<file path="config.mk">
export PLATFORM = ihp-sg13g2
export DESIGN_NAME = cpu_control_fsm_flat
export DESIGN_NICKNAME = d
export VERILOG_FILES = /design/src/rtl/cpu_control_fsm_if.sv /design/src/rtl/cpu_control_fsm.sv /design/src/flat_wrapper.sv
export SDC_FILE = /design/constraint.sdc
export NUM_CORES = 1
export LEC_CHECK = 0
export BUFFER_PORTS_ARGS = -buffer_cell sg13g2_buf_2
export CAP_MARGIN = 20
export CORE_MARGIN = 18
export CORE_UTILIZATION = 50
export CTS_CLUSTER_DIAMETER = 50
export DETAILED_ROUTE_END_ITERATION = 7
export MAX_ROUTING_LAYER = Metal4
export PLACE_DENSITY = 0.75
export SYNTH_ARGS = -nofsm -noshare
export SYNTH_HDL_FRONTEND = slang
export SYNTH_SLANG_ARGS = --single-unit
</file>
<file path="constraint.sdc">
create_clock -name clk -period 2.15 [get_ports clk]
set_input_delay 0.1075 -clock clk [delete_from_list [all_inputs] [get_ports clk]]
set_output_delay 0.1075 -clock clk [all_outputs]
set_load 0.1 [all_outputs]
</file>
<file path="src/rtl/cpu_control_fsm_if.sv">
// cpu_control_fsm_if: instruction-decode inputs, mem handshake and datapath control strobes
interface cpu_control_fsm_if;
  logic [2:0] opcode;
  logic [1:0] op;
  logic       mem_ready;
  logic [3:0] vsel;
  logic [2:0] nsel;
  logic       write;
  logic       loada;
  logic       loadb;
  logic       asel;
  logic       bsel;
  logic       loadc;
  logic       loads;
  logic       load_ir;
  logic       load_pc;
  logic       reset_pc;
  logic       addr_sel;
  logic       load_addr;
  logic [1:0] mem_cmd;
  logic       halted;
  logic       fault;
  modport master (
    input  opcode, op, mem_ready,
    output vsel, nsel, write, loada, loadb, asel, bsel, loadc, loads,
           load_ir, load_pc, reset_pc, addr_sel, load_addr, mem_cmd, halted, fault
  );
  modport slave (
    output opcode, op, mem_ready,
    input  vsel, nsel, write, loada, loadb, asel, bsel, loadc, loads,
           load_ir, load_pc, reset_pc, addr_sel, load_addr, mem_cmd, halted, fault
  );
endinterface

</file>
<file path="src/rtl/cpu_control_fsm.sv">
// cpu_control_fsm: Moore control sequencer for fetch/decode/execute with memory handshake and wait timeout
module cpu_control_fsm #(
  parameter int MAX_WAIT = 15,
  parameter int CNT_W    = 4
) (
  input logic clk,
  input logic reset,
  cpu_control_fsm_if.master ctrl
);
  typedef enum logic [4:0] {
    S_RST, S_IF1, S_IF2, S_UPC, S_DEC, S_MOVIMM, S_MOVR1, S_MOVR2,
    S_GETA, S_GETB, S_ALU, S_CMP, S_WRREG, S_LDA, S_ADR, S_LADR,
    S_MRD, S_WRMD, S_STB, S_STC, S_MWR, S_HALT
  } state_t;
  state_t state_q, state_d;
  logic [CNT_W-1:0] cnt_q, cnt_d;
  logic fault_q, fault_d;
  logic wait_st, timeout;
  always_comb begin
    wait_st = state_q inside {S_IF1, S_MRD, S_MWR};
    timeout = (MAX_WAIT != 0) && wait_st && !ctrl.mem_ready && (cnt_q == CNT_W'(MAX_WAIT));
  end
  always_comb begin
    state_d = state_q;
    case (state_q)
      S_RST:    state_d = S_IF1;
      S_IF1:    state_d = ctrl.mem_ready ? S_IF2 : timeout ? S_HALT : S_IF1;
      S_IF2:    state_d = S_UPC;
      S_UPC:    state_d = S_DEC;
      S_DEC:
        casez ({ctrl.opcode, ctrl.op})
          5'b110_10:          state_d = S_MOVIMM;
          5'b110_00:          state_d = S_MOVR1;
          5'b101_??:          state_d = S_GETA;
          5'b011_00, 5'b100_00: state_d = S_LDA;
          5'b111_??:          state_d = S_HALT;
          default:            state_d = S_IF1;
        endcase
      S_MOVIMM: state_d = S_IF1;
      S_MOVR1:  state_d = S_MOVR2;
      S_MOVR2:  state_d = S_WRREG;
      S_GETA:   state_d = S_GETB;
      S_GETB:   state_d = (ctrl.op == 2'b01) ? S_CMP : S_ALU;
      S_ALU:    state_d = S_WRREG;
      S_CMP:    state_d = S_IF1;
      S_WRREG:  state_d = S_IF1;
      S_LDA:    state_d = S_ADR;
      S_ADR:    state_d = S_LADR;
      S_LADR:   state_d = (ctrl.opcode == 3'b011) ? S_MRD : S_STB;
      S_MRD:    state_d = ctrl.mem_ready ? S_WRMD : timeout ? S_HALT : S_MRD;
      S_WRMD:   state_d = S_IF1;
      S_STB:    state_d = S_STC;
      S_STC:    state_d = S_MWR;
      S_MWR:    state_d = ctrl.mem_ready ? S_IF1 : timeout ? S_HALT : S_MWR;
      S_HALT:   state_d = S_HALT;
      default:  state_d = S_RST;
    endcase
  end
  // any state change restarts the wait count, so each entry to a wait state begins at zero
  always_comb begin
    cnt_d   = (state_d != state_q) ? '0 : (wait_st && !ctrl.mem_ready) ? cnt_q + 1'b1 : cnt_q;
    fault_d = fault_q | timeout;
  end
  always_ff @(posedge clk or negedge reset) begin
    if (!reset) begin
      state_q <= S_RST;
      cnt_q   <= '0;
      fault_q <= 1'b0;
    end else begin
      state_q <= state_d;
      cnt_q   <= cnt_d;
      fault_q <= fault_d;
    end
  end
  always_comb begin
    ctrl.vsel      = 4'b0000;
    ctrl.nsel      = 3'b000;
    ctrl.write     = 1'b0;
    ctrl.loada     = 1'b0;
    ctrl.loadb     = 1'b0;
    ctrl.asel      = 1'b0;
    ctrl.bsel      = 1'b0;
    ctrl.loadc     = 1'b0;
    ctrl.loads     = 1'b0;
    ctrl.load_ir   = 1'b0;
    ctrl.load_pc   = 1'b0;
    ctrl.reset_pc  = 1'b0;
    ctrl.addr_sel  = 1'b0;
    ctrl.load_addr = 1'b0;
    ctrl.mem_cmd   = 2'b00;
    ctrl.halted    = 1'b0;
    ctrl.fault     = fault_q;
    case (state_q)
      S_RST: begin
        ctrl.reset_pc = 1'b1;
        ctrl.load_pc  = 1'b1;
      end
      S_IF1: begin
        ctrl.addr_sel = 1'b1;
        ctrl.mem_cmd  = 2'b01;
      end
      S_IF2: begin
        ctrl.addr_sel = 1'b1;
        ctrl.mem_cmd  = 2'b01;
        ctrl.load_ir  = 1'b1;
      end
      S_UPC: ctrl.load_pc = 1'b1;
      S_MOVIMM: begin
        ctrl.nsel  = 3'b010;
        ctrl.vsel  = 4'b0100;
        ctrl.write = 1'b1;
      end
      S_MOVR1, S_GETB: begin
        ctrl.nsel  = 3'b001;
        ctrl.loadb = 1'b1;
      end
      S_MOVR2, S_STC: begin
        ctrl.asel  = 1'b1;
        ctrl.loadc = 1'b1;
      end
      S_GETA, S_LDA: begin
        ctrl.nsel  = 3'b100;
        ctrl.loada = 1'b1;
      end
      S_ALU: ctrl.loadc = 1'b1;
      S_CMP: ctrl.loads = 1'b1;
      S_WRREG: begin
        ctrl.nsel  = 3'b010;
        ctrl.vsel  = 4'b0001;
        ctrl.write = 1'b1;
      end
      S_ADR: begin
        ctrl.bsel  = 1'b1;
        ctrl.loadc = 1'b1;
      end
      S_LADR: ctrl.load_addr = 1'b1;
      S_MRD: ctrl.mem_cmd = 2'b01;
      S_WRMD: begin
        ctrl.mem_cmd = 2'b01;
        ctrl.nsel    = 3'b010;
        ctrl.vsel    = 4'b1000;
        ctrl.write   = 1'b1;
      end
      S_STB: begin
        ctrl.nsel  = 3'b010;
        ctrl.loadb = 1'b1;
      end
      S_MWR: ctrl.mem_cmd = 2'b11;
      S_HALT: ctrl.halted = 1'b1;
      default: ;
    endcase
  end
endmodule

</file>
<file path="src/flat_wrapper.sv">
// flat-port wrapper written by rule: the top's interface ports become plain ports
module cpu_control_fsm_flat 
#(
  parameter int MAX_WAIT = 15,
  parameter int CNT_W    = 4
)
  (clk, reset, ctrl_opcode, ctrl_op, ctrl_mem_ready, ctrl_vsel, ctrl_nsel, ctrl_write, ctrl_loada, ctrl_loadb, ctrl_asel, ctrl_bsel, ctrl_loadc, ctrl_loads, ctrl_load_ir, ctrl_load_pc, ctrl_reset_pc, ctrl_addr_sel, ctrl_load_addr, ctrl_mem_cmd, ctrl_halted, ctrl_fault);
  cpu_control_fsm_if ctrl_i ();
  input logic clk;
  input logic reset;
  input wire logic [$bits(ctrl_i.opcode)-1:0] ctrl_opcode;
  input wire logic [$bits(ctrl_i.op)-1:0] ctrl_op;
  input wire logic [$bits(ctrl_i.mem_ready)-1:0] ctrl_mem_ready;
  output wire logic [$bits(ctrl_i.vsel)-1:0] ctrl_vsel;
  output wire logic [$bits(ctrl_i.nsel)-1:0] ctrl_nsel;
  output wire logic [$bits(ctrl_i.write)-1:0] ctrl_write;
  output wire logic [$bits(ctrl_i.loada)-1:0] ctrl_loada;
  output wire logic [$bits(ctrl_i.loadb)-1:0] ctrl_loadb;
  output wire logic [$bits(ctrl_i.asel)-1:0] ctrl_asel;
  output wire logic [$bits(ctrl_i.bsel)-1:0] ctrl_bsel;
  output wire logic [$bits(ctrl_i.loadc)-1:0] ctrl_loadc;
  output wire logic [$bits(ctrl_i.loads)-1:0] ctrl_loads;
  output wire logic [$bits(ctrl_i.load_ir)-1:0] ctrl_load_ir;
  output wire logic [$bits(ctrl_i.load_pc)-1:0] ctrl_load_pc;
  output wire logic [$bits(ctrl_i.reset_pc)-1:0] ctrl_reset_pc;
  output wire logic [$bits(ctrl_i.addr_sel)-1:0] ctrl_addr_sel;
  output wire logic [$bits(ctrl_i.load_addr)-1:0] ctrl_load_addr;
  output wire logic [$bits(ctrl_i.mem_cmd)-1:0] ctrl_mem_cmd;
  output wire logic [$bits(ctrl_i.halted)-1:0] ctrl_halted;
  output wire logic [$bits(ctrl_i.fault)-1:0] ctrl_fault;
  assign ctrl_i.opcode = ctrl_opcode;
  assign ctrl_i.op = ctrl_op;
  assign ctrl_i.mem_ready = ctrl_mem_ready;
  assign ctrl_vsel = ctrl_i.vsel;
  assign ctrl_nsel = ctrl_i.nsel;
  assign ctrl_write = ctrl_i.write;
  assign ctrl_loada = ctrl_i.loada;
  assign ctrl_loadb = ctrl_i.loadb;
  assign ctrl_asel = ctrl_i.asel;
  assign ctrl_bsel = ctrl_i.bsel;
  assign ctrl_loadc = ctrl_i.loadc;
  assign ctrl_loads = ctrl_i.loads;
  assign ctrl_load_ir = ctrl_i.load_ir;
  assign ctrl_load_pc = ctrl_i.load_pc;
  assign ctrl_reset_pc = ctrl_i.reset_pc;
  assign ctrl_addr_sel = ctrl_i.addr_sel;
  assign ctrl_load_addr = ctrl_i.load_addr;
  assign ctrl_mem_cmd = ctrl_i.mem_cmd;
  assign ctrl_halted = ctrl_i.halted;
  assign ctrl_fault = ctrl_i.fault;
  cpu_control_fsm #(.MAX_WAIT(MAX_WAIT), .CNT_W(CNT_W)) u_core (.clk(clk), .reset(reset), .ctrl(ctrl_i));
endmodule
</file>
; ---- After elaboration in Yosys (flattened, before gate mapping)
; Index checks and enable logic that the tools add are counted.
[op_classes]
n_addsub = 1
n_eq_ne = 31
muxes = 28
bitwise = 1
reduce_logical = 19
[op_table]
columns = cell, n
row1 = one-hot mux 5 bit (17 select lines), 1
row2 = "== test 5 x 4 -> 1 bit, second input constant", 9
row3 = "== test 5 bit, second input constant", 9
row4 = one-hot mux 5 bit (5 select lines), 1
row5 = "== test 5 x 3 -> 1 bit, second input constant", 4
row6 = 2-to-1 mux 5 bit, 4
row7 = 2-to-1 mux 1 bit, 15
row8 = OR reduction 2 bit, 7
row9 = one-hot mux 4 bit (3 select lines), 1
row10 = OR reduction 4 bit, 3
row11 = "== test 5 x 2 -> 1 bit, second input constant", 2
row12 = one-hot mux 3 bit (3 select lines), 1
row13 = 2-to-1 mux 4 bit, 2
row14 = "== test 3 bit, second input constant", 2
row15 = OR reduction 3 bit, 2
row16 = "== test 5 x 1 -> 1 bit, second input constant", 1
row17 = zero test 5 bit, 1
row18 = inequality test 5 bit, 1
row19 = OR reduction 5 bit, 1
row20 = "adder 4 x 1 -> 4 bit, second input constant", 1
row21 = "== test 4 bit, second input constant", 1
row22 = one-hot mux 2 bit (2 select lines), 1
row23 = "== test 3 x 2 -> 1 bit, second input constant", 1
row24 = 2-to-1 mux 3 bit, 1
row25 = 7 further kinds, 8
[totals]
register_bits = 10
input_bits = 8
wordCells = 83

; ---- Longest topological paths before layout
; Gate-level depths: netlist of the first run.
[logic_depth]
word_depth = 9
ltp_mapped = 9

; ---- Least setup slack after synthesis of the first run
; Ideal clock, no wire load.
[synth_path]
path_kind = flip-flop to output port
start = reg u_core.state_q[2]
end = out ctrl_nsel[2]
t_arrival_ps = 2140
slack_ps = -98
stages_incl_launch_ff = 6
path_buffers = 3
cell_sequence = dfrbpq_1 > buf_1 > buf_1 > xor2_1 > nor3_1 > buf_1
[synth_between]
elab_chain_len = 3
elab_cells_between_ends = 12
[synth_lines]
columns = element, line
row1 = start: declaration, cpu_control_fsm.sv:15  ; state_t state_q, state_d;
row2 = start signal: assignment, cpu_control_fsm.sv:70  ; state_q <= state_d;
row3 = "== test 5 x 3 -> 1 bit, or another cell as far along", cpu_control_fsm.sv:93  ; case (state_q)
row4 = "OR reduction 4 bit (no line), or another cell as far along", --
row5 = one-hot mux 3 bit (3 select lines) (*), cpu_control_fsm.sv:93
row6 = end: declaration, flat_wrapper.sv:15  ; output wire logic [$bits(ctrl_i.nsel)-1:0] ctrl_nsel;
; Every way passes the cells marked *; elsewhere a longest branch is shown, timed or not.

; ---- Worst setup path in the final report of the first run
[layout_path]
start = reg u_core.state_q[0]
end = reg u_core.cnt_q[2]
[layout_between]
elab_chain_len = 9
elab_cells_between_ends = 37
[layout_lines]
columns = element, line
row1 = == test 5 x 1 -> 1 bit or == test 5 bit (tied branches), "cpu_control_fsm.sv:20, cpu_control_fsm.sv:25"
row2 = nonzero test 3 bit, cpu_control_fsm.sv:20  ; wait_st = state_q inside {S_IF1, S_MRD, S_MWR};
row3 = logical AND 1 bit (2 in series), cpu_control_fsm.sv:21  ; timeout = (MAX_WAIT != 0) && wait_st && !ctrl.mem_ready && (cnt_q == CNT_W'(MAX_WAIT));
row4 = 2-to-1 mux 3 bit or 2-to-1 mux 1 bit (tied branches), "cpu_control_fsm.sv:50, cpu_control_fsm.sv:54"
row5 = "2-to-1 mux 5 bit, on equally long branches", "cpu_control_fsm.sv:50, cpu_control_fsm.sv:54"
row6 = one-hot mux 5 bit (17 select lines) (*), cpu_control_fsm.sv:25  ; case (state_q)
row7 = net u_core.state_d[0], cpu_control_fsm.sv:15
row8 = inequality test 5 bit (*), cpu_control_fsm.sv:61  ; cnt_d = (state_d != state_q) ? '0 : (wait_st && !ctrl.mem_ready) ? cnt_q + 1'b1 : cnt_q;
row9 = 2-to-1 mux 4 bit or nonzero test 2 bit (tied branches), --
row10 = end signal: assignment, cpu_control_fsm.sv:71  ; cnt_q <= cnt_d;
row11 = end: declaration, cpu_control_fsm.sv:16  ; logic [CNT_W-1:0] cnt_q, cnt_d;
; The timed path passes the listed nets; every way through them passes the cells marked *.
; A chain may end at the register's enable or synchronous reset.

==> results of run 1 <==
## final cells by class
cell class	instances	area (µm²)
Inverter	5	27.22
Fill cell	241	1501
Multi-Input combinational cell	142	1377
Timing Repair Buffer	44	373.8
Clock buffer	3	27.22
Sequential cell	10	489.9
Tie cell	1	7.258
## worst reg2reg max path: stages (launching register included)
cell      delay (ps)
dfrbpq_1         230
buf_1            200
buf_2            180
nor2b_2          100
a22oi_1          130
a21o_1           130
nand4_1          150
xnor2_1          170
nand4_1          200
nor2_1           100
## flip-flops by register name, summed over array words and instances (netlist names)
name               cells
u_core.cnt_q           4
u_core.ctrl.fault      1
u_core.state_q         5
## synth_stat cells, types with 2 or more instances
cell type  count  area (µm²)
a21o_1         3       38.10
a21oi_1        9       81.65
a22oi_1        6       65.09
and2_1         6       54.43
buf_1          9       65.32
buf_2          2       18.14
dfrbpq_1      10       489.9
inv_1          5       27.22
mux2_1         2       36.29
nand2_1       12       87.09
nand2b_1      10       90.72
nand3_1        9       81.65
nand3b_1       2       25.40
nand4_1        6       65.32
nor2_1        20       145.2
nor2b_1        9       81.65
nor3_1         9       81.65
nor4_1         3       32.66
o21ai_1       15       136.1
or2_1          6       54.43
or3_1          3       38.10
xnor2_1        3       43.55
xor2_1         5       72.58
## per-layer routing
metal / share of wire [%] / vias up / GRT usage (%) / routed length, µm
Metal1: - / 664 / - / -
Metal2: 50 / 649 / 19.83 / 2466
Metal3: 43 / 60 / 10.61 / 2130
Metal4: 6.2 / 0 / 0 / 304
Metal5: 0 / - / - / 0
## cell families (layout without fill, tap and decap cells)
logic type,count (synthesis),in the layout,synth area share [%]
and+or+nand+nor,98,98,43.75
muxes,2,2,1.800
DFF,10,10,24.31
AOI/OAI and AO/OA,34,34,16.64
buffers and inverters,18,52,7.382
xor gates and xnor gates,8,8,5.761
other,1,1,0.3601
## stage by stage
stage	power (mW)	utilization, %
floorplan	1.320	-
global placement	1.524	59.83
detailed placement	1.543	59.83
CTS	1.615	60.54
global route	1.716	60.54
finish	1.625	60.54
## how the worst max path moves through the flow
stage                 startpoint         endpoint  slack [ps]  cells past startpoint
2_1_floorplan  u_core.state_q[1]  u_core.cnt_q[1]         270                      8
3_3_place_gp   u_core.state_q[0]  u_core.cnt_q[1]         550                      9
3_5_place_dp   u_core.state_q[0]  u_core.cnt_q[2]         510                      9
4_1_cts        u_core.state_q[0]  u_core.cnt_q[2]         470                      9
5_1_grt        u_core.state_q[0]  u_core.cnt_q[2]         310                      9
6_report       u_core.state_q[0]  u_core.cnt_q[2]         450                      9
## power breakdown
| part | internal (mW) | switching (mW) | total [mW] |
|---|---|---|---|
| Clock | 0.0278 | 0.0384 | 0.0663 |
| Sequential | 0.325 | 0.0353 | 0.360 |
| Combinational | 0.333 | 0.866 | 1.20 |
| Total | 0.686 | 0.940 | 1.63 |
==> summary.txt, run 1 <==
STA
  – Worst slew pin tran: 265.9 ps
  – Clk_skew: 3.416 ps
  – Hold WS: 158.5 ps
  – Setup violators final: 0
  – Period utilisation layout: 79.20%
  – Final Max Slew Viols: 0
  – RSZ-0062 raised after global routing: no
  – Slew margin rel.: 89.40%
  – Max Clk Rate: 587.3 MHz
  – Max-fanout violation count: 0
  – Post-route setup TNS: 0 ps
  – Hold Violations, Final: 0
  – Fin crit period: 1703 ps
  – Final worst slack: 447.2 ps

Global routing
  – Initial antenna violation count: 0
  – Vias in the first global route: 1280
  – Largest net degree at the start of global routing: 9
  – Total GRT Usage: 10.19%
  – First-pass GRT wire length: 7941 µm
  – Grt ovf: 0

Clock network
  – Post-CTS setup buffers: 0
  – CTS sink cnt: 10
  – TritonCTS buffer count: 3
  – CTS tree: done
  – Cts repair resizes: 0
  – Deepest clock path buffer count: 2
  – Worst skew pair latency: 160 ps
  – Cts hold-fix bufs: 0
  – Clock slew at reported path FFs: 60 ps
  – # H-tree levels: 1
  – Root Buffer: buf_2

Floorplanning
  – Chip height: 99.50 µm
  – Width of the die: 99.50 µm
  – Initial core utilization: 53.01%
  – # Taps: 0
  – Die ar.: 9899 µm²
  – # IOs: 31
  – Total core area: 3803 µm²
  – FP Rows: 16

Critical path
  – R2r setup slk: 450 ps
  – Worst r2r path cells: 9
  – CP Class: reg2reg
  – Worst path required time: 2190 ps
  – Ordered list of cells on the worst path: buf_1, buf_2, nor2b_2, a22oi_1, a21o_1, nand4_1, xnor2_1, nand4_1, nor2_1
  – FF-to-FF Start: u_core.state_q[0]
  – Crit path DAT: 1740 ps
  – R2R Path End: u_core.cnt_q[2]
  – Crit-path max cell delay: 230 ps
  – Critical path startpoint category: flop
  – Crit end category: flop
  – Critical Path Most Common Cell: nand4_1
  – CP max FO: 8
  – WP buf/inv: 2
  – Delay-heaviest family, CP: simple AND/OR/NAND/NOR gates
  – Slowest cell on the critical path: dfrbpq_1

Place
  – Cells after DPL: 202
  – Placed Area: 2275 µm²
  – Port bufs: 29
  – Pre-CTS setup slack: 514.0 ps
  – Gpl congestion: 0.6013
  – Hpwl dp: 4021 µm

Hold path
  – Hold crit path type: in2async

Routing
  – Post-route ant nets: 0
  – Drt wl/cell: 23.91 µm
  – Via-per-instance ratio: 6.698
  – # DRC: 0
  – Final wirelength: 4901 µm
  – Initial DRC count: 128
  – Vias: 1373
  – Router iterations before antenna repair: 4

Logic synthesis
  – Synthesis-stage register bit count: 10
  – Netlist cell types: 30
  – Mean Syn Cell Area: 11.79 µm²
  – Synthesized area: 2016 µm²
  – Yosys warnings: 1
  – Post-Syn Instances: 171
  – Ys flop type: dfrbpq_1
  – Syn_nets: 179
  – Post-synthesis sequential area ratio: 24.31%

Layout
  – Most frequent cells in the layout: buf_2 (33), nor2_1 (20), o21ai_1 (15)
  – Fin area: 2302 µm²
  – P&R area growth vs syn: 14.22%
  – ANT cells: 0
  – Post-layout nets: 215
  – Share of layout cells above drive strength 1: 17.56%
  – Commonest non-fill, non-tap cell in the layout: buf_2
  – Final std cells w/o fill: 205

Power and ir drop
  – VDD IR-drop max: 0.008202 V
  – Pwr Density: 706.0 nW/µm²
  – Pleak: 99.34 nW

Status
  – Status: complete, no violations

Job
  – Max-cap viol count: 0
Note: power is estimated with default switching activity, not from simulation.
==> run 2: changes to the inputs <==
--- a/config.mk
+++ b/config.mk
@@ -12,7 +12,7 @@
 export CTS_CLUSTER_DIAMETER = 50
 export DETAILED_ROUTE_END_ITERATION = 7
 export MAX_ROUTING_LAYER = Metal4
-export PLACE_DENSITY = 0.75
+export PLACE_DENSITY = 0.79
 export SYNTH_ARGS = -nofsm -noshare
 export SYNTH_HDL_FRONTEND = slang
 export SYNTH_SLANG_ARGS = --single-unit
==> constraint.sdc (replaced) <==
create_clock -name clk -period 1.4 [get_ports clk]
set_input_delay 0.07 -clock clk [delete_from_list [all_inputs] [get_ports clk]]
set_output_delay 0.07 -clock clk [all_outputs]
set_load 0.1 [all_outputs]
==> run 2 against run 1 <==
  * The flow now finishes with violations (setup timing)
  * Total power is 110% higher
  * First-iteration DRC count is 80% higher
  * Via count is 24% higher
  * Sequential cell count stayed put
  * Sequential share of layout area is 5.4 points lower
  * Global-route usage is 2.1 points higher
  * Wire length is 45% higher
  * Critical path type unchanged
  * Clock skew is 11 ps higher
  * Largest power group unchanged
  * Final cell count is 22% higher
  * Worst hold slack worse by 61 ps
  * Register-to-register slack worse by 710 ps
==> summary.txt, run 2 (synthesis gave the netlist of run 1 again) <==
Status
  – Status: complete, but fails checks
  – Violations in the final reports: setup timing

Clock network
  – TritonCTS buffer count: 3
  – Root Buffer: buf_2
  – CTS tree: done
  – # H-tree levels: 1
  – Deepest clock path buffer count: 2
  – CTS sink cnt: 10
  – Worst skew pair latency: 170 ps
  – Clock slew at reported path FFs: 80 ps

Critical path
  – Worst path required time: 1420 ps
  – Crit-path max cell delay: 240 ps
  – Ordered list of cells on the worst path: buf_2, or2_1, nor2_1, a22oi_1, nand4_1, xnor2_1, nand4_1, nor2_1
  – Worst r2r path cells: 8
  – R2r setup slk: -270 ps
  – WP buf/inv: 1
  – Critical path startpoint category: flop
  – Slowest cell on the critical path: nand4_1
  – CP max FO: 7
  – Crit end category: flop
  – Delay-heaviest family, CP: simple AND/OR/NAND/NOR gates
  – Crit path DAT: 1690 ps
  – R2R Path End: u_core.cnt_q[3]
  – FF-to-FF Start: u_core.state_q[1]
  – CP Class: reg2reg

Layout
  – Layout fillers: 146
  – Number of flip-flops in the largest register: 5
  – Most frequent cells in the layout: buf_1 (45), buf_2 (35), nor2_1 (17)
  – Share of layout cells above drive strength 1: 30.68%
  – Commonest non-fill, non-tap cell in the layout: buf_1
  – P&R area growth vs syn: 56.17%
  – Largest reg by FF count: u_core.state_q
  – ANT cells: 0
  – Fin area: 3148 µm²
  – Post-layout nets: 260

STA
  – Max-fanout violation count: 0
  – Setup violators final: 5
  – Clk_skew: 14.67 ps
  – Final Max Slew Viols: 0
  – Hold WS: 97.00 ps
  – RSZ-0062 raised after global routing: yes
  – Slew margin rel.: 89.68%
  – Worst slew pin tran: 258.7 ps
  – Final worst slack: -265.3 ps
  – Fin crit period: 1665 ps
  – Hold Violations, Final: 0
  – Max Clk Rate: 600.5 MHz
  – Period utilisation layout: 118.9%

Job
  – Max-cap viol count: 0

Routing
  – # DRC: 0
  – Via-per-instance ratio: 6.801
  – Drt wl/cell: 28.30 µm
  – Vias: 1707
  – Router iterations before antenna repair: 4
  – Post-route ant nets: 0
  – Final wirelength: 7104 µm
  – Initial DRC count: 231

Power and ir drop
  – Sw power: 1.762 mW
  – Pleak: 74.87 nW
  – VDD IR-drop max: 0.01225 V
  – Register share of total power: 17.4%
  – Clk network pwr share: 3.6%
  – Pint: 1.596 mW
  – Pwr Density: 1067 nW/µm²
  – Sw Share: 52.47%
  – Combinational Power Share: 79.0%

Global routing
  – Largest net degree at the start of global routing: 9
  – Vias in the first global route: 1503
  – Total GRT Usage: 12.34%
  – Initial antenna violation count: 0
  – First-pass GRT wire length: 9626 µm
  – Grt ovf: 0

Floorplanning
  – FP Rows: 16
  – Total core area: 3803 µm²
  – Initial core utilization: 53.01%
  – # Taps: 0
  – Chip height: 99.50 µm
  – Die ar.: 9899 µm²
  – Width of the die: 99.50 µm
  – # IOs: 31

Place
  – Gpl congestion: 0.6472
  – Hpwl dp: 4556 µm
  – Port bufs: 29
  – Placed Area: 2852 µm²

Hold path
  – Hold crit path type: in2async
-- run 2: cell types whose count changed in the layout (fill, tap and decap cells not counted), moves of 5 or more --
cell	change
buf_8	+5
nor3_2	+5
buf_16	+8
buf_1	+31
dfrbpq_1	-5
dfrbpq_2	+5
nor3_1	-5
-- run 2: metrics by stage --
step                      std cells  TNS, ps  setup slack [ps]  power, mW  utilization, %
after floorplan                 171   -391.8            -106.6      2.169               -
after global placement          222        0             59.30      2.819           75.00
after detailed placement        222   -1.615            -1.615      2.889           75.00
after CTS                       241        0             3.462      3.116           79.39
after global routing            251    -1333            -330.5      3.490           82.78
final                           251   -847.9            -265.3      3.358           82.78
-- run 2: per-layer routing --
layer	up-vias	wire length [µm]	global-route usage [%]
Metal1	759	-	-
Metal2	805	3222	24.04
Metal3	143	2910	12.21
Metal4	0	971	0.8114
Metal5	-	0	-
-- run 2: worst max-delay path by stage --
stage / from / to / depth (start not counted)
after floorplan: u_core.state_q[0] / ctrl_nsel[2] / 5
final: u_core.state_q[1] / u_core.cnt_q[3] / 8
after global routing: u_core.state_q[1] / u_core.cnt_q[3] / 8
after global placement: u_core.state_q[2] / u_core.cnt_q[1] / 9
after CTS: u_core.state_q[2] / ctrl_nsel[1] / 8
after detailed placement: u_core.state_q[1] / u_core.cnt_q[2] / 8
-- run 2: area by class of cell --
| cell class | count | area [µm²] | share of cell area, % |
|---|---|---|---|
| inverter | 5 | 43.55 | 1.383 |
| timing repair buffer | 89 | 1090 | 34.64 |
| tie | 1 | 7.258 | 0.2305 |
| sequential | 10 | 499.0 | 15.85 |
| multi-input combinational | 142 | 1473 | 46.80 |
| clock buffer | 4 | 34.47 | 1.095 |
-- run 2: power by group through the flow --
stage | clock network (mW) | logic (mW) | registers, mW
2_1_floorplan | 0 | 1.62 | 0.547
6_report | 0.120 | 2.65 | 0.585
4_1_cts | 0.111 | 2.43 | 0.578
3_3_place_gp | 0 | 2.24 | 0.582
5_1_grt | 0.126 | 2.77 | 0.593
3_5_place_dp | 0 | 2.30 | 0.588
-- run 2: timing repair --
item	4_1_cts	5_1_grt
setup endpoints to repair	6	9
resized for setup	10	12
setup buffers	15	10
hold buffers	0	0
pin swaps	10	15
==> run 3: changes to the inputs <==
--- a/config.mk
+++ b/config.mk
@@ -8,11 +8,12 @@
 export BUFFER_PORTS_ARGS = -buffer_cell sg13g2_buf_2
 export CAP_MARGIN = 20
 export CORE_MARGIN = 18
-export CORE_UTILIZATION = 50
+export CORE_UTILIZATION = 40
 export CTS_CLUSTER_DIAMETER = 50
 export DETAILED_ROUTE_END_ITERATION = 7
+export GPL_TIMING_DRIVEN = 0
 export MAX_ROUTING_LAYER = Metal4
-export PLACE_DENSITY = 0.79
+export PLACE_DENSITY = 0.65
 export SYNTH_ARGS = -nofsm -noshare
 export SYNTH_HDL_FRONTEND = slang
 export SYNTH_SLANG_ARGS = --single-unit
==> run 3 against run 2 <==
  * Maximum frequency grew 11%
  * Design area grew 9.7%
  * Sequential power shrank 4.8%
  * Final cell count grew 7.2%
  * The flow still finishes with violations (setup timing)
  * Largest cell class unchanged
  * Critical endpoint unchanged
  * Non-clock buffer count grew 18
  * Clock power grew 22%
==> summary.txt, run 3 (synthesis gave the netlist of run 1 again) <==
Critical path
  – CP max FO: 8
  – Worst path required time: 1450 ps
  – Worst r2r path cells: 10
  – Crit path from: u_core.state_q[1]
  – Crit-path max cell delay: 210 ps
  – Critical path startpoint category: flop
  – R2r setup slk: -100 ps
  – Crit path DAT: 1550 ps
  – Slowest cell on the critical path: dfrbpq_2
  – CP Class: reg2reg
  – R2R Path End: u_core.cnt_q[3]
  – Ordered list of cells on the worst path: buf_8, buf_8, nor2_2, nand3_1, a21o_1, nand4_1, xnor2_1, nand4_1, buf_2, nor2_2
  – FF-to-FF Start: u_core.state_q[1]
  – CP Capture Point: u_core.cnt_q[3]
  – Crit end category: flop

Floorplanning
  – Width of the die: 107.0 µm
  – Initial core utilization: 41.99%
  – FP Rows: 18
  – Die ar.: 11450 µm²
  – Total core area: 4801 µm²
  – # Taps: 0
  – # IOs: 31
  – Chip height: 107.0 µm

Status
  – Violations in the final reports: setup timing
  – Status: complete, but fails checks

Layout
  – Final std cells w/o fill: 269
  – Largest reg by FF count: u_core.state_q
  – Commonest non-fill, non-tap cell in the layout: buf_1
  – P&R area growth vs syn: 71.38%
  – Most frequent cells in the layout: buf_1 (50), buf_2 (32), buf_8 (15), o21ai_1 (15), nor2_1 (12)
  – ANT cells: 0
  – Post-layout nets: 278
  – Share of layout cells above drive strength 1: 37.55%
  – Number of flip-flops in the largest register: 5

Clock network
  – Deepest clock path buffer count: 2
  – Clock slew at reported path FFs: 40 ps
  – CTS tree: done
  – # H-tree levels: 1
  – TritonCTS buffer count: 3
  – Cts hold-fix bufs: 0
  – Root Buffer: buf_4
  – CTS sink cnt: 10
  – Worst skew pair latency: 170 ps

Routing
  – Via-per-instance ratio: 6.283
  – # DRC: 0
  – Metal3 wire length: 2726 µm
  – WL Metal2: 3331 µm
  – Initial DRC count: 285
  – Vias: 1690
  – Drt wl/cell: 25.42 µm
  – Post-route ant nets: 0
  – Final wirelength: 6839 µm
  – Metal4 routed WL: 781 µm
  – Router iterations before antenna repair: 4

STA
  – Final Max Slew Viols: 0
  – Setup violators final: 4
  – Slew margin rel.: 91.29%
  – Fin crit period: 1504 ps
  – RSZ-0062 raised after global routing: yes
  – Worst slew pin tran: 218.3 ps
  – Clk_skew: 2.109 ps
  – Final worst slack: -104.4 ps
  – Max Clk Rate: 664.7 MHz
  – Hold Violations, Final: 0
  – Period utilisation layout: 107.5%
  – Max-fanout violation count: 0

Power and ir drop
  – Clk network pwr share: 3.9%
  – Combinational Power Share: 81.1%
  – Sw power: 1.811 mW
  – Pint: 1.909 mW
  – Pwr Density: 1077 nW/µm²
  – Pleak: 124.3 nW
  – VDD IR-drop max: 0.008713 V
  – Sw Share: 48.68%
  – Register share of total power: 15.0%

Place
  – Port bufs: 29
  – Hpwl dp: 4170 µm
  – Pre-CTS setup slack: -392.6 ps
  – Cells after DPL: 211
  – Gpl congestion: 0.6593

Global routing
  – Initial antenna violation count: 0
  – Vias in the first global route: 1534
  – First-pass GRT wire length: 9568 µm
  – Largest net degree at the start of global routing: 9
  – Grt ovf: 0
  – Total GRT Usage: 10.30%

Job
  – Max-cap viol count: 0

Hold path
  – Hold crit path type: in2async
[run 3: cell types whose count changed in the layout (fill, tap and decap cells not counted), moves of 2 or more]
cell	change
nor2_1	-5
buf_1	+5
nor2_2	+5
a21oi_2	+2
dfrbpq_2	+4
buf_2	-3
buf_16	-2
nand2b_1	-3
buf_4	+8
dfrbpq_1	-4
nand2b_2	+3
buf_8	+10
a21oi_1	-2
[run 3: per-stage QoR]
stage               hold slack, ps  cell area (µm²)  power, mW  setup TNS (ps)  util (%)
floorplan                    167.0             2175      2.169          -391.8         -
global placement             296.5             2439      2.524          -304.3     50.79
detailed placement           252.2             2518      2.592           -2268     52.46
CTS                          79.88             3008      3.205          -10.20     62.66
global route                 73.80             3455      3.904          -968.9     71.96
finish                       79.85             3455      3.720          -364.5     71.96
[run 3: worst min path at each step]
stage / from / endpoint / slack [ps] / depth (start not counted)
detailed placement: reset / u_core.state_q[3] / 250 / 1
finish: reset / u_core.state_q[4] / 80 / 1
global placement: u_core.ctrl.fault / u_core.ctrl.fault / 300 / 1
CTS: reset / u_core.state_q[4] / 80 / 1
floorplan: reset / u_core.cnt_q[0] / 170 / 0
global route: reset / u_core.state_q[4] / 70 / 1
[run 3: area by class of cell]
class	instances	area, µm²
tie cells	1	7.258
inverters	5	41.73
fillers	207	1346
flip-flops and latches	10	506.2
plain buffers	13	270.3
clock buffers	4	50.80
multi-input cells	142	1504
repair buffers	94	1074
[run 3: repair_timing]
action / CTS / global route
setup buffers: 30 / 26
pin swaps: 18 / 20
setup endpoints to repair: 17 / 13
resized for setup: 39 / 36
[run 3: layer usage]
layer | track usage (%) | up-vias | part of all wire [%]
Metal4 | 0.5181 | 0 | 11
Metal5 | - | - | 0
Metal1 | - | 794 | -
Metal3 | 10.33 | 132 | 40
Metal2 | 20.03 | 764 | 49
[run 3: critical path, delay by kind of cell (launching register included)]
family                 cells  cell delay [ps]
AND/OR/NAND/NOR            5              560
AO/OA/AOI/OAI              1              160
flip-flops                 1              210
XOR/XNOR                   1              150
buffers and inverters      3              300
[run 3: power groups by stage]
| stage | logic [mW] | registers, mW | clock network (mW) |
|---|---|---|---|
| 6_report | 3.02 | 0.557 | 0.146 |
| 5_1_grt | 3.18 | 0.560 | 0.161 |
| 4_1_cts | 2.50 | 0.557 | 0.148 |
| 3_5_place_dp | 2.04 | 0.556 | 0 |
| 3_3_place_gp | 1.97 | 0.553 | 0 |
| 2_1_floorplan | 1.62 | 0.547 | 0 |
